$ cat config.mk
export PLATFORM = asap7
export DESIGN_NAME = led_frame_sequencer_flat
export DESIGN_NICKNAME = d
export VERILOG_FILES = /design/src/rtl/led_frame_sequencer_if.sv /design/src/rtl/led_frame_sequencer.sv /design/src/flat_wrapper.sv
export SDC_FILE = /design/constraint.sdc
export NUM_CORES = 2
export LEC_CHECK = 0
export ABC_AREA = 1
export BUFFER_PORTS_ARGS = -buffer_cell BUFx3_ASAP7_75t_R
export CORE_MARGIN = 1
export CORE_UTILIZATION = 62
export CORNER = TC
export DETAILED_ROUTE_END_ITERATION = 12
export HOLD_SLACK_MARGIN = 3.0
export PLACE_DENSITY_LB_ADDON = 0.05
export SLEW_MARGIN = 10
export SYNTH_ARGS = -nofsm -noshare
export SYNTH_HDL_FRONTEND = slang
export SYNTH_SLANG_ARGS = --single-unit
export TNS_END_PERCENT = 30
$ cat constraint.sdc
# times in ps, capacitances in fF
create_clock -name clk_50Mhz -period 1190 [get_ports clk_50Mhz]
set_input_delay 238 -clock clk_50Mhz [delete_from_list [all_inputs] [get_ports clk_50Mhz]]
set_output_delay 238 -clock clk_50Mhz [all_outputs]
set_load 1 [all_outputs]
$ cat src/rtl/led_frame_sequencer_if.sv
// Pixel stream between the frame sequencer and the WS2812 bit driver.
//   pixel_grb   : scaled GRB pixel, G[23:16] R[15:8] B[7:0]
//   pixel_valid : pixel_grb holds a pixel for the driver
//   pixel_ready : driver can accept a pixel this cycle
//   drv_idle    : driver has finished shifting every bit out
interface led_frame_sequencer_if;
   logic [23:0] pixel_grb;
   logic        pixel_valid;
   logic        pixel_ready;
   logic        drv_idle;

   modport master (
      output pixel_grb,
      output pixel_valid,
      input  pixel_ready,
      input  drv_idle
   );

   modport slave (
      input  pixel_grb,
      input  pixel_valid,
      output pixel_ready,
      output drv_idle
   );
endinterface

$ cat src/rtl/led_frame_sequencer.sv
// Frame-level controller for a WS2812 chain: holds a NUM_LEDS pixel buffer,
// streams brightness-scaled pixels to the bit driver, then enforces the
// latch gap and pulses frame completion.
//   clk_50Mhz, rst   : clock, asynchronous active-high reset
//   wr_en_i/addr/grb : host pixel buffer write port (out-of-range ignored)
//   frame_start_i    : one-cycle frame request
//   auto_refresh_i   : enables the periodic request timer
//   brightness_i     : global brightness, latched at frame start
//   busy_o           : frame in progress
//   frame_done_o     : one-cycle pulse at the end of the latch gap
//   cur_index_o      : pixel being fetched or sent
//   drv              : pixel stream to the bit driver
module led_frame_sequencer #(
   parameter int unsigned NUM_LEDS       = 64,
   parameter int unsigned ADDR_W         = 6,
   parameter int unsigned LATCH_CYCLES   = 2600,
   parameter int unsigned REFRESH_CYCLES = 833333,
   parameter int unsigned REFRESH_W      = 20
) (
   input  logic                  clk_50Mhz,
   input  logic                  rst,
   input  logic                  wr_en_i,
   input  logic [ADDR_W-1:0]     wr_addr_i,
   input  logic [23:0]           wr_grb_i,
   input  logic                  frame_start_i,
   input  logic                  auto_refresh_i,
   input  logic [7:0]            brightness_i,
   output logic                  busy_o,
   output logic                  frame_done_o,
   output logic [ADDR_W-1:0]     cur_index_o,
   led_frame_sequencer_if.master drv
);

   localparam int unsigned LATCH_W = (LATCH_CYCLES > 1) ? $clog2(LATCH_CYCLES) : 1;
   localparam int unsigned IDX_W   = (NUM_LEDS > 1) ? $clog2(NUM_LEDS) : 1;

   typedef enum logic [2:0] {
      S_IDLE, S_FETCH, S_SCALE, S_SEND, S_DRAIN, S_LATCH, S_DONE
   } state_t;

   state_t               state_q, state_d;
   logic [ADDR_W-1:0]    idx_q, idx_d;
   logic [8:0]           bscale_q, bscale_d;
   logic                 pending_q, pending_d;
   logic [REFRESH_W-1:0] refresh_q, refresh_d;
   logic [LATCH_W-1:0]   latch_q, latch_d;
   logic [23:0]          grb_q, grb_d;
   logic                 valid_q, valid_d;
   logic                 busy_q, done_q;

   logic [23:0]          mem [NUM_LEDS];
   logic [23:0]          rd_q;

   logic                 wr_ok_c, refresh_hit_c, request_c;

   // One channel scaled by bscale in 1..256: keep bits [15:8] of the product.
   function automatic logic [7:0] scale_ch(input logic [7:0] c, input logic [8:0] s);
      return 8'((17'(c) * 17'(s)) >> 8);
   endfunction

   assign wr_ok_c       = wr_en_i && (32'(wr_addr_i) < NUM_LEDS);
   assign refresh_hit_c = auto_refresh_i && (refresh_q == REFRESH_W'(REFRESH_CYCLES - 1));
   assign request_c     = frame_start_i || refresh_hit_c;

   // Pixel buffer; a same-cycle write and read of one address returns the old word.
   always_ff @(posedge clk_50Mhz) begin
      if (wr_ok_c) mem[IDX_W'(wr_addr_i)] <= wr_grb_i;
      if (state_q == S_FETCH) rd_q <= mem[IDX_W'(idx_q)];
   end

   // Next-state and datapath.
   always_comb begin
      state_d   = state_q;
      idx_d     = idx_q;
      bscale_d  = bscale_q;
      pending_d = pending_q;
      latch_d   = latch_q;
      grb_d     = grb_q;
      valid_d   = valid_q;
      refresh_d = '0;

      if (auto_refresh_i) refresh_d = refresh_hit_c ? '0 : refresh_q + REFRESH_W'(1);

      // Requests while a frame runs collapse into one pending frame.
      if ((state_q != S_IDLE) && request_c) pending_d = 1'b1;

      unique case (state_q)
         S_IDLE: begin
            if (request_c) begin
               bscale_d = 9'(brightness_i) + 9'd1;
               idx_d    = '0;
               state_d  = S_FETCH;
            end
         end
         S_FETCH: state_d = S_SCALE;
         S_SCALE: begin
            grb_d   = {scale_ch(rd_q[23:16], bscale_q),
                       scale_ch(rd_q[15:8],  bscale_q),
                       scale_ch(rd_q[7:0],   bscale_q)};
            valid_d = 1'b1;
            state_d = S_SEND;
         end
         S_SEND: begin
            if (valid_q && drv.pixel_ready) begin
               valid_d = 1'b0;
               if (idx_q == ADDR_W'(NUM_LEDS - 1)) begin
                  state_d = S_DRAIN;
               end else begin
                  idx_d   = idx_q + ADDR_W'(1);
                  state_d = S_FETCH;
               end
            end
         end
         S_DRAIN: begin
            if (drv.drv_idle) begin
               latch_d = '0;
               state_d = S_LATCH;
            end
         end
         S_LATCH: begin
            if (latch_q == LATCH_W'(LATCH_CYCLES - 1)) state_d = S_DONE;
            else                                        latch_d = latch_q + LATCH_W'(1);
         end
         S_DONE: begin
            // A request landing in DONE itself also chains straight into the next frame.
            if (pending_q || request_c) begin
               bscale_d  = 9'(brightness_i) + 9'd1;
               idx_d     = '0;
               pending_d = 1'b0;
               state_d   = S_FETCH;
            end else begin
               state_d = S_IDLE;
            end
         end
         default: state_d = S_IDLE;
      endcase
   end

   // State and registered outputs.
   always_ff @(posedge clk_50Mhz or posedge rst) begin
      if (rst) begin
         state_q   <= S_IDLE;
         idx_q     <= '0;
         bscale_q  <= '0;
         pending_q <= 1'b0;
         refresh_q <= '0;
         latch_q   <= '0;
         grb_q     <= '0;
         valid_q   <= 1'b0;
         busy_q    <= 1'b0;
         done_q    <= 1'b0;
      end else begin
         state_q   <= state_d;
         idx_q     <= idx_d;
         bscale_q  <= bscale_d;
         pending_q <= pending_d;
         refresh_q <= refresh_d;
         latch_q   <= latch_d;
         grb_q     <= grb_d;
         valid_q   <= valid_d;
         busy_q    <= (state_d != S_IDLE);
         done_q    <= (state_d == S_DONE);
      end
   end

   assign drv.pixel_grb   = grb_q;
   assign drv.pixel_valid = valid_q;
   assign busy_o          = busy_q;
   assign frame_done_o    = done_q;
   assign cur_index_o     = idx_q;

endmodule

$ cat src/flat_wrapper.sv
// flat-port wrapper written by rule: the top's interface ports become plain ports
module led_frame_sequencer_flat 
#(
   parameter int unsigned NUM_LEDS       = 64,
   parameter int unsigned ADDR_W         = 6,
   parameter int unsigned LATCH_CYCLES   = 2600,
   parameter int unsigned REFRESH_CYCLES = 833333,
   parameter int unsigned REFRESH_W      = 20
)
  (clk_50Mhz, rst, wr_en_i, wr_addr_i, wr_grb_i, frame_start_i, auto_refresh_i, brightness_i, busy_o, frame_done_o, cur_index_o, drv_pixel_grb, drv_pixel_valid, drv_pixel_ready, drv_drv_idle);
  led_frame_sequencer_if drv_i ();
  input  logic clk_50Mhz;
  input  logic rst;
  input  logic wr_en_i;
  input  logic [ADDR_W-1:0] wr_addr_i;
  input  logic [23:0] wr_grb_i;
  input  logic frame_start_i;
  input  logic auto_refresh_i;
  input  logic [7:0] brightness_i;
  output logic busy_o;
  output logic frame_done_o;
  output logic [ADDR_W-1:0] cur_index_o;
  output wire logic [$bits(drv_i.pixel_grb)-1:0] drv_pixel_grb;
  output wire logic [$bits(drv_i.pixel_valid)-1:0] drv_pixel_valid;
  input wire logic [$bits(drv_i.pixel_ready)-1:0] drv_pixel_ready;
  input wire logic [$bits(drv_i.drv_idle)-1:0] drv_drv_idle;
  assign drv_pixel_grb = drv_i.pixel_grb;
  assign drv_pixel_valid = drv_i.pixel_valid;
  assign drv_i.pixel_ready = drv_pixel_ready;
  assign drv_i.drv_idle = drv_drv_idle;
  led_frame_sequencer #(.NUM_LEDS(NUM_LEDS), .ADDR_W(ADDR_W), .LATCH_CYCLES(LATCH_CYCLES), .REFRESH_CYCLES(REFRESH_CYCLES), .REFRESH_W(REFRESH_W)) u_core (.clk_50Mhz(clk_50Mhz), .rst(rst), .wr_en_i(wr_en_i), .wr_addr_i(wr_addr_i), .wr_grb_i(wr_grb_i), .frame_start_i(frame_start_i), .auto_refresh_i(auto_refresh_i), .brightness_i(brightness_i), .busy_o(busy_o), .frame_done_o(frame_done_o), .cur_index_o(cur_index_o), .drv(drv_i));
endmodule
# Word level (Yosys, flattened, before mapping)
# Memories as Yosys holds them, arrays and structs flattened. A register that Yosys moved wholly into a read port is not among the register bits.
# Cells that the tools add are included.
[op_classes] n_mux=27 eq_ne=16 reduce_logical=16 add_sub_neg=4 multipliers=3
[ops] op="$mul 8x9->16" count=3
[ops] op="$mux 20" count=2
[ops] op="$mux 12" count=2
[ops] op="$mux 6" count=4
[ops] op="$pmux 12 s2" count=1
[ops] op="$pmux 3 s7" count=1
[ops] op="$add 20x1->20 const B" count=1
[ops] op="$eq 20x20->1 const B" count=1
[ops] op="$mux 9" count=2
[ops] op="$pmux 6 s3" count=1
[ops] op="$pmux 9 s2" count=1
[ops] op="$mux 3" count=5
[ops] op="$add 12x1->12 const B" count=1
[ops] op="$eq 12x12->1 const B" count=1
[ops] op="$eq 3x3->1 const B" count=4
[ops] op="$add 8x1->9 const B" count=1
[ops] op="$reduce_bool 3->1" count=3
[ops] op="$mux 1" count=7
[ops] op="$add 6x1->6 const B" count=1
[ops] op="$eq 3x2->1 const B" count=2
[ops] op="$eq 6x6->1 const B" count=1
[ops] op="$ne 2x1->1 const B" count=3
[ops] op="$ne 2x2->1 const B" count=3
[ops] op="$reduce_and 3->1" count=2
[ops] op="other kinds (8)" count=13
[totals] register_bits=78 word_cells=77 out_inout_bits=33 ram_bits=1536 mem_count=1 input_bits=45
[memory_table] memory="u_core.mem" depth=64 width=24 read_ports=1 rd_ports_with_merged_regs=1 write_ports=1 line_no="led_frame_sequencer.sv:51" rtl="logic [23:0] mem [NUM_LEDS];"

# Longest topological paths before layout
[logic_depth] ltp_word=7 depth_mapped=21 ltp_nobuf=19

# Worst setup path before layout
# OpenSTA, ideal clock, no wires.
[synth_path] path_type="register to register" start="register u_core.bscale_q[3]" end="register u_core.grb_q[5] (netlist: u_core.drv.pixel_grb[5])" path_slack_ps=540.0 path_stages_with_launch=19 synth_period_minus_slack_ps=650.0 path_buffers=3 arrival_time_ps=630.7 setup_ps=19.3 t_required_ps=1170.7 path_cell_list="DFFASRHQNx1 BUFx12f BUFx2 BUFx2 NOR2x1 FAx1 INVx1 FAx1 INVx1 FAx1 INVx1 FAx1 XOR2x2 AND2x2 AO221x1 AO21x1 AO21x1 XOR2x2 AO21x1"
[synth_via] elab_chain_cells=1
[synth_lines] element="start, declared" line_no="led_frame_sequencer.sv:43" rtl="logic [8:0] bscale_q, bscale_d;"
[synth_lines] element="start signal, assigned" line_no="led_frame_sequencer.sv:155" rtl="bscale_q <= bscale_d;"
[synth_lines] element="$mul 8x9->16" line_no="led_frame_sequencer.sv:58" rtl="return 8'((17'(c) * 17'(s)) >> 8);"
[synth_lines] element="end signal, assigned" line_no="led_frame_sequencer.sv:159" rtl="grb_q <= grb_d;"
[synth_lines] element="end, declared" line_no="led_frame_sequencer.sv:47" rtl="logic [23:0] grb_q, grb_d;"
# No other way between the ends.
# A chain may end at the register's enable or synchronous reset.

# Worst setup path in the final report
[layout_path] start="register u_core.idx_q[2] (netlist: u_core.cur_index_o[2])" end="output port cur_index_o[2]"
[layout_rtl] element="start, declared" line_no="led_frame_sequencer.sv:42" rtl="logic [ADDR_W-1:0] idx_q, idx_d;"
[layout_rtl] element="start signal, assigned" line_no="led_frame_sequencer.sv:154" rtl="idx_q <= idx_d;"
[layout_rtl] element="end, declared" line_no="flat_wrapper.sv:22" rtl="output logic [ADDR_W-1:0] cur_index_o;"
# No word-level cell between the ends.

==> impl_metrics.toml <==
[status]
status = "complete, but fails checks"
violations = "max-slew violations"

[sta]
hold_viol_final = 0
relSlewSlack_pct = -13.57
worst_slack_ps = 456.8
tns_ps = 0
worst_pin_slew_ps = 363.4
skew_ps = 14.10
setup_violations = 0
fin_crit_ps = 733.2
period_share_pct = 61.61
max_freq_ghz = 1.364
grt_setup_unrepaired = "no"
fin_hold_ws_ps = 58.28
drv_slew = 98

[floorplanning]
start_util_pct = 62.58
die_area_um2 = 2148
coreArea_um2 = 1949
dieHeight_um = 46.35
rows = 163
die_x_um = 46.35
io_pins = 78

[layout]
multi_input_area_um2 = 624.2
regArea_um2 = 484.5
fin_nets = 9582
syn2layout_area_growth_pct = 1.485
stdcell_count = 9905
drive_gt1_share_pct = 20.95
layout_common_cells = "1834 x AO21x1, 1560 x DFFHQNx1, 1310 x OA21x2"
n_fill_cell = 10480
final_common_cell = "AO21x1"
antenna_cells = 0
stdcell_area_um2 = 1238

[yosys]
async_reset_ff_share_pct = 4.762
synthDistinctLibCells = 48
syn_area_um2 = 1220
syn_area_per_cell_um2 = 0.1228
synth_warnings = 1
ys_seq_elements = 1638
syn_inst = 9933
synth_ff_type = "DFFHQNx1"
seq_area_frac_synth_pct = 39.72

[grt]
grt_usage_pct = 15.81
grt_pass1_wl_mm = 42.76
grt_max_degree = 141
grt_pass1_vias = 72910
overflow = 0

[clock_network]
cts_num_sinks = 1638
htreeDepth = 3
hold_buffers = 0
cts_post_setup_buffers_inserted = 0
cts_tree = "built"
clk_path_buf_depth = 3
cts-root-buf = "BUFx16f"
cts_resized = 0
clk_pin_slew_ps = 16
worstSkewPairLatency_ps = 106
cts_buffers = 88

[worst_hold_path]
hold_depth = 1
hold_end = "u_core.drv.pixel_grb[0]"
min-delay-start = "u_core.drv.pixel_grb[0]"
min_path_type = "register to register"

[setup_path]
path_cells = "BUFx10 -> INVx4 -> BUFx6f -> BUFx3"
worstSetupEndpointType = "primary output"
crit_type = "register to primary output"
critPathSlowestCell = "INVx4"
slowest_delay_ps = 111
start_kind = "register"
reg2reg_from = "u_core.bscale_q[6]"
cp.arrival_ps = 495
cp_max_fo = 121
worstPathRequired_ps = 952
reg2reg_depth = 12
reg2reg_slack_ps = 459
r2r-end = "u_core.drv.pixel_grb[22]"

[detailed_routing]
drcViolationCount = 0
vias_per_cell = 8.501
drt_pass1_iterations = 4
drt_first_iter_violations = 1883
drt-wirelength-per-cell_um = 2.946
dr_total_vias = 84200
ant_nets = 0
routed_wl_mm = 29.18

[place]
gp_congestion = 0.5925
port_buffers = 77
place_inst = 9741
dp_slack_ps = 465.7
hpwlAfterDp_mm = 16.92
placed_cell_area_um2 = 1189

[flow_run]
max-cap-violations = 0

[power_and_ir_drop]
ir_drop_mv = 1.991
leakagePower_uw = 1.215
p_per_area_nw_per_um2 = 3321
## through the flow
stage,util (%),power (uW)
after detailed placement,61.01,2703
after global routing,63.51,4192
final,63.51,4110
after global placement,61.01,2697
after floorplan,-,2642
after CTS,63.49,4110
## report_power, final
part / switching [uW] / internal (uW) / leakage (uW)
Clock: 593 / 859 / 0.0755
Sequential: 116 / 1940 / 0.359
Combinational: 262 / 340 / 0.781
Total: 971 / 3140 / 1.22
## sequential cells by signal (all words and copies together) (netlist names)
signal and cells:
u_core.busy_o 1, u_core.drv.pixel_valid 1, u_core.pending_q 1, u_core.state_q 3, u_core.cur_index_o 6, u_core.mem 1536, u_core.rd_q 24, u_core.drv.pixel_grb 24
u_core.bscale_q 9, u_core.frame_done_o 1, u_core.latch_q 12, u_core.refresh_q 20
## cells by family (layout without fill, tap and decap cells)
| group | count (synthesis) | count (layout) | share of synthesized area, % |
|---|---|---|---|
| buf+inv | 1889 | 1376 | 9.094 |
| xor+xnor | 106 | 106 | 1.407 |
| fa+ha+maj | 114 | 114 | 1.902 |
| compound gates | 3600 | 3600 | 29.20 |
| other cells | 1 | 78 | 0.003586 |
| flops | 1638 | 1638 | 39.72 |
| simple gates | 2585 | 2585 | 18.67 |
## critical path: cells and delay by family (launching register included)
| family | cells | cell delay [ps] |
|---|---|---|
| buffers and inverters | 4 | 270 |
| DFF | 1 | 60 |
## how the worst max path moves through the flow
stage                          startpoint                       end  slack [ps]  cells after the start
global route           u_core.bscale_q[6]   u_core.drv.pixel_grb[5]         425                     16
global placement       u_core.bscale_q[6]  u_core.drv.pixel_grb[22]         470                     12
CTS                    u_core.bscale_q[6]  u_core.drv.pixel_grb[22]         462                     12
detailed placement     u_core.bscale_q[6]  u_core.drv.pixel_grb[22]         466                     12
finish              u_core.cur_index_o[2]            cur_index_o[2]         457                      4
floorplan              u_core.bscale_q[3]   u_core.drv.pixel_grb[5]         540                     18
## Yosys cell counts (6+ instances only)
cell / count / share of area, %
AO21x1: 1834 / 13
DFFHQNx1: 1560 / 37
OA21x2: 1310 / 11
NOR2x1: 1187 / 8.5
NAND2x1: 1107 / 7.9
INVx1: 989 / 3.5
BUFx2: 845 / 5.1
AND2x2: 150 / 1.1
AOI21x1: 132 / 1.3
FAx1: 113 / 1.9
AO221x1: 97 / 1.2
AND3x1: 89 / 0.64
OAI21x1: 88 / 0.84
XOR2x2: 82 / 1.1
DFFASRHQNx1: 78 / 2.4
AOI22x1: 43 / 0.51
AOI221x1: 42 / 0.70
BUFx3: 29 / 0.21
OAI22x1: 26 / 0.31
AO22x1: 17 / 0.18
XNOR2x2: 13 / 0.17
OR3x1: 10 / 0.072
OR2x2: 9 / 0.065
NOR2x2: 8 / 0.096
XOR2x1: 8 / 0.11
AND4x1: 7 / 0.059
AO32x1: 7 / 0.067
INVx2: 6 / 0.029
## layer usage
layer  vias to the layer above  track usage [%]  wire (um)
M5                           6            1.569        401
M3                        5633            32.55      14080
M6                           0                0          2
M2                       47500            39.02      10860
M1                       30760                -          -
M7                           -                0          0
M4                         303            3.870       3835
## cell type report
cell class / count / area share (%)
multi-input cells: 6405 / 50.43
flip-flops and latches: 1638 / 39.14
clock buffers: 139 / 3.693
inverters: 995 / 3.560
repair buffers: 218 / 1.720
well taps: 408 / 0.9612
tie cells: 78 / 0.2756
clock inverters: 24 / 0.2179
Power figures use the tool's default switching activity.
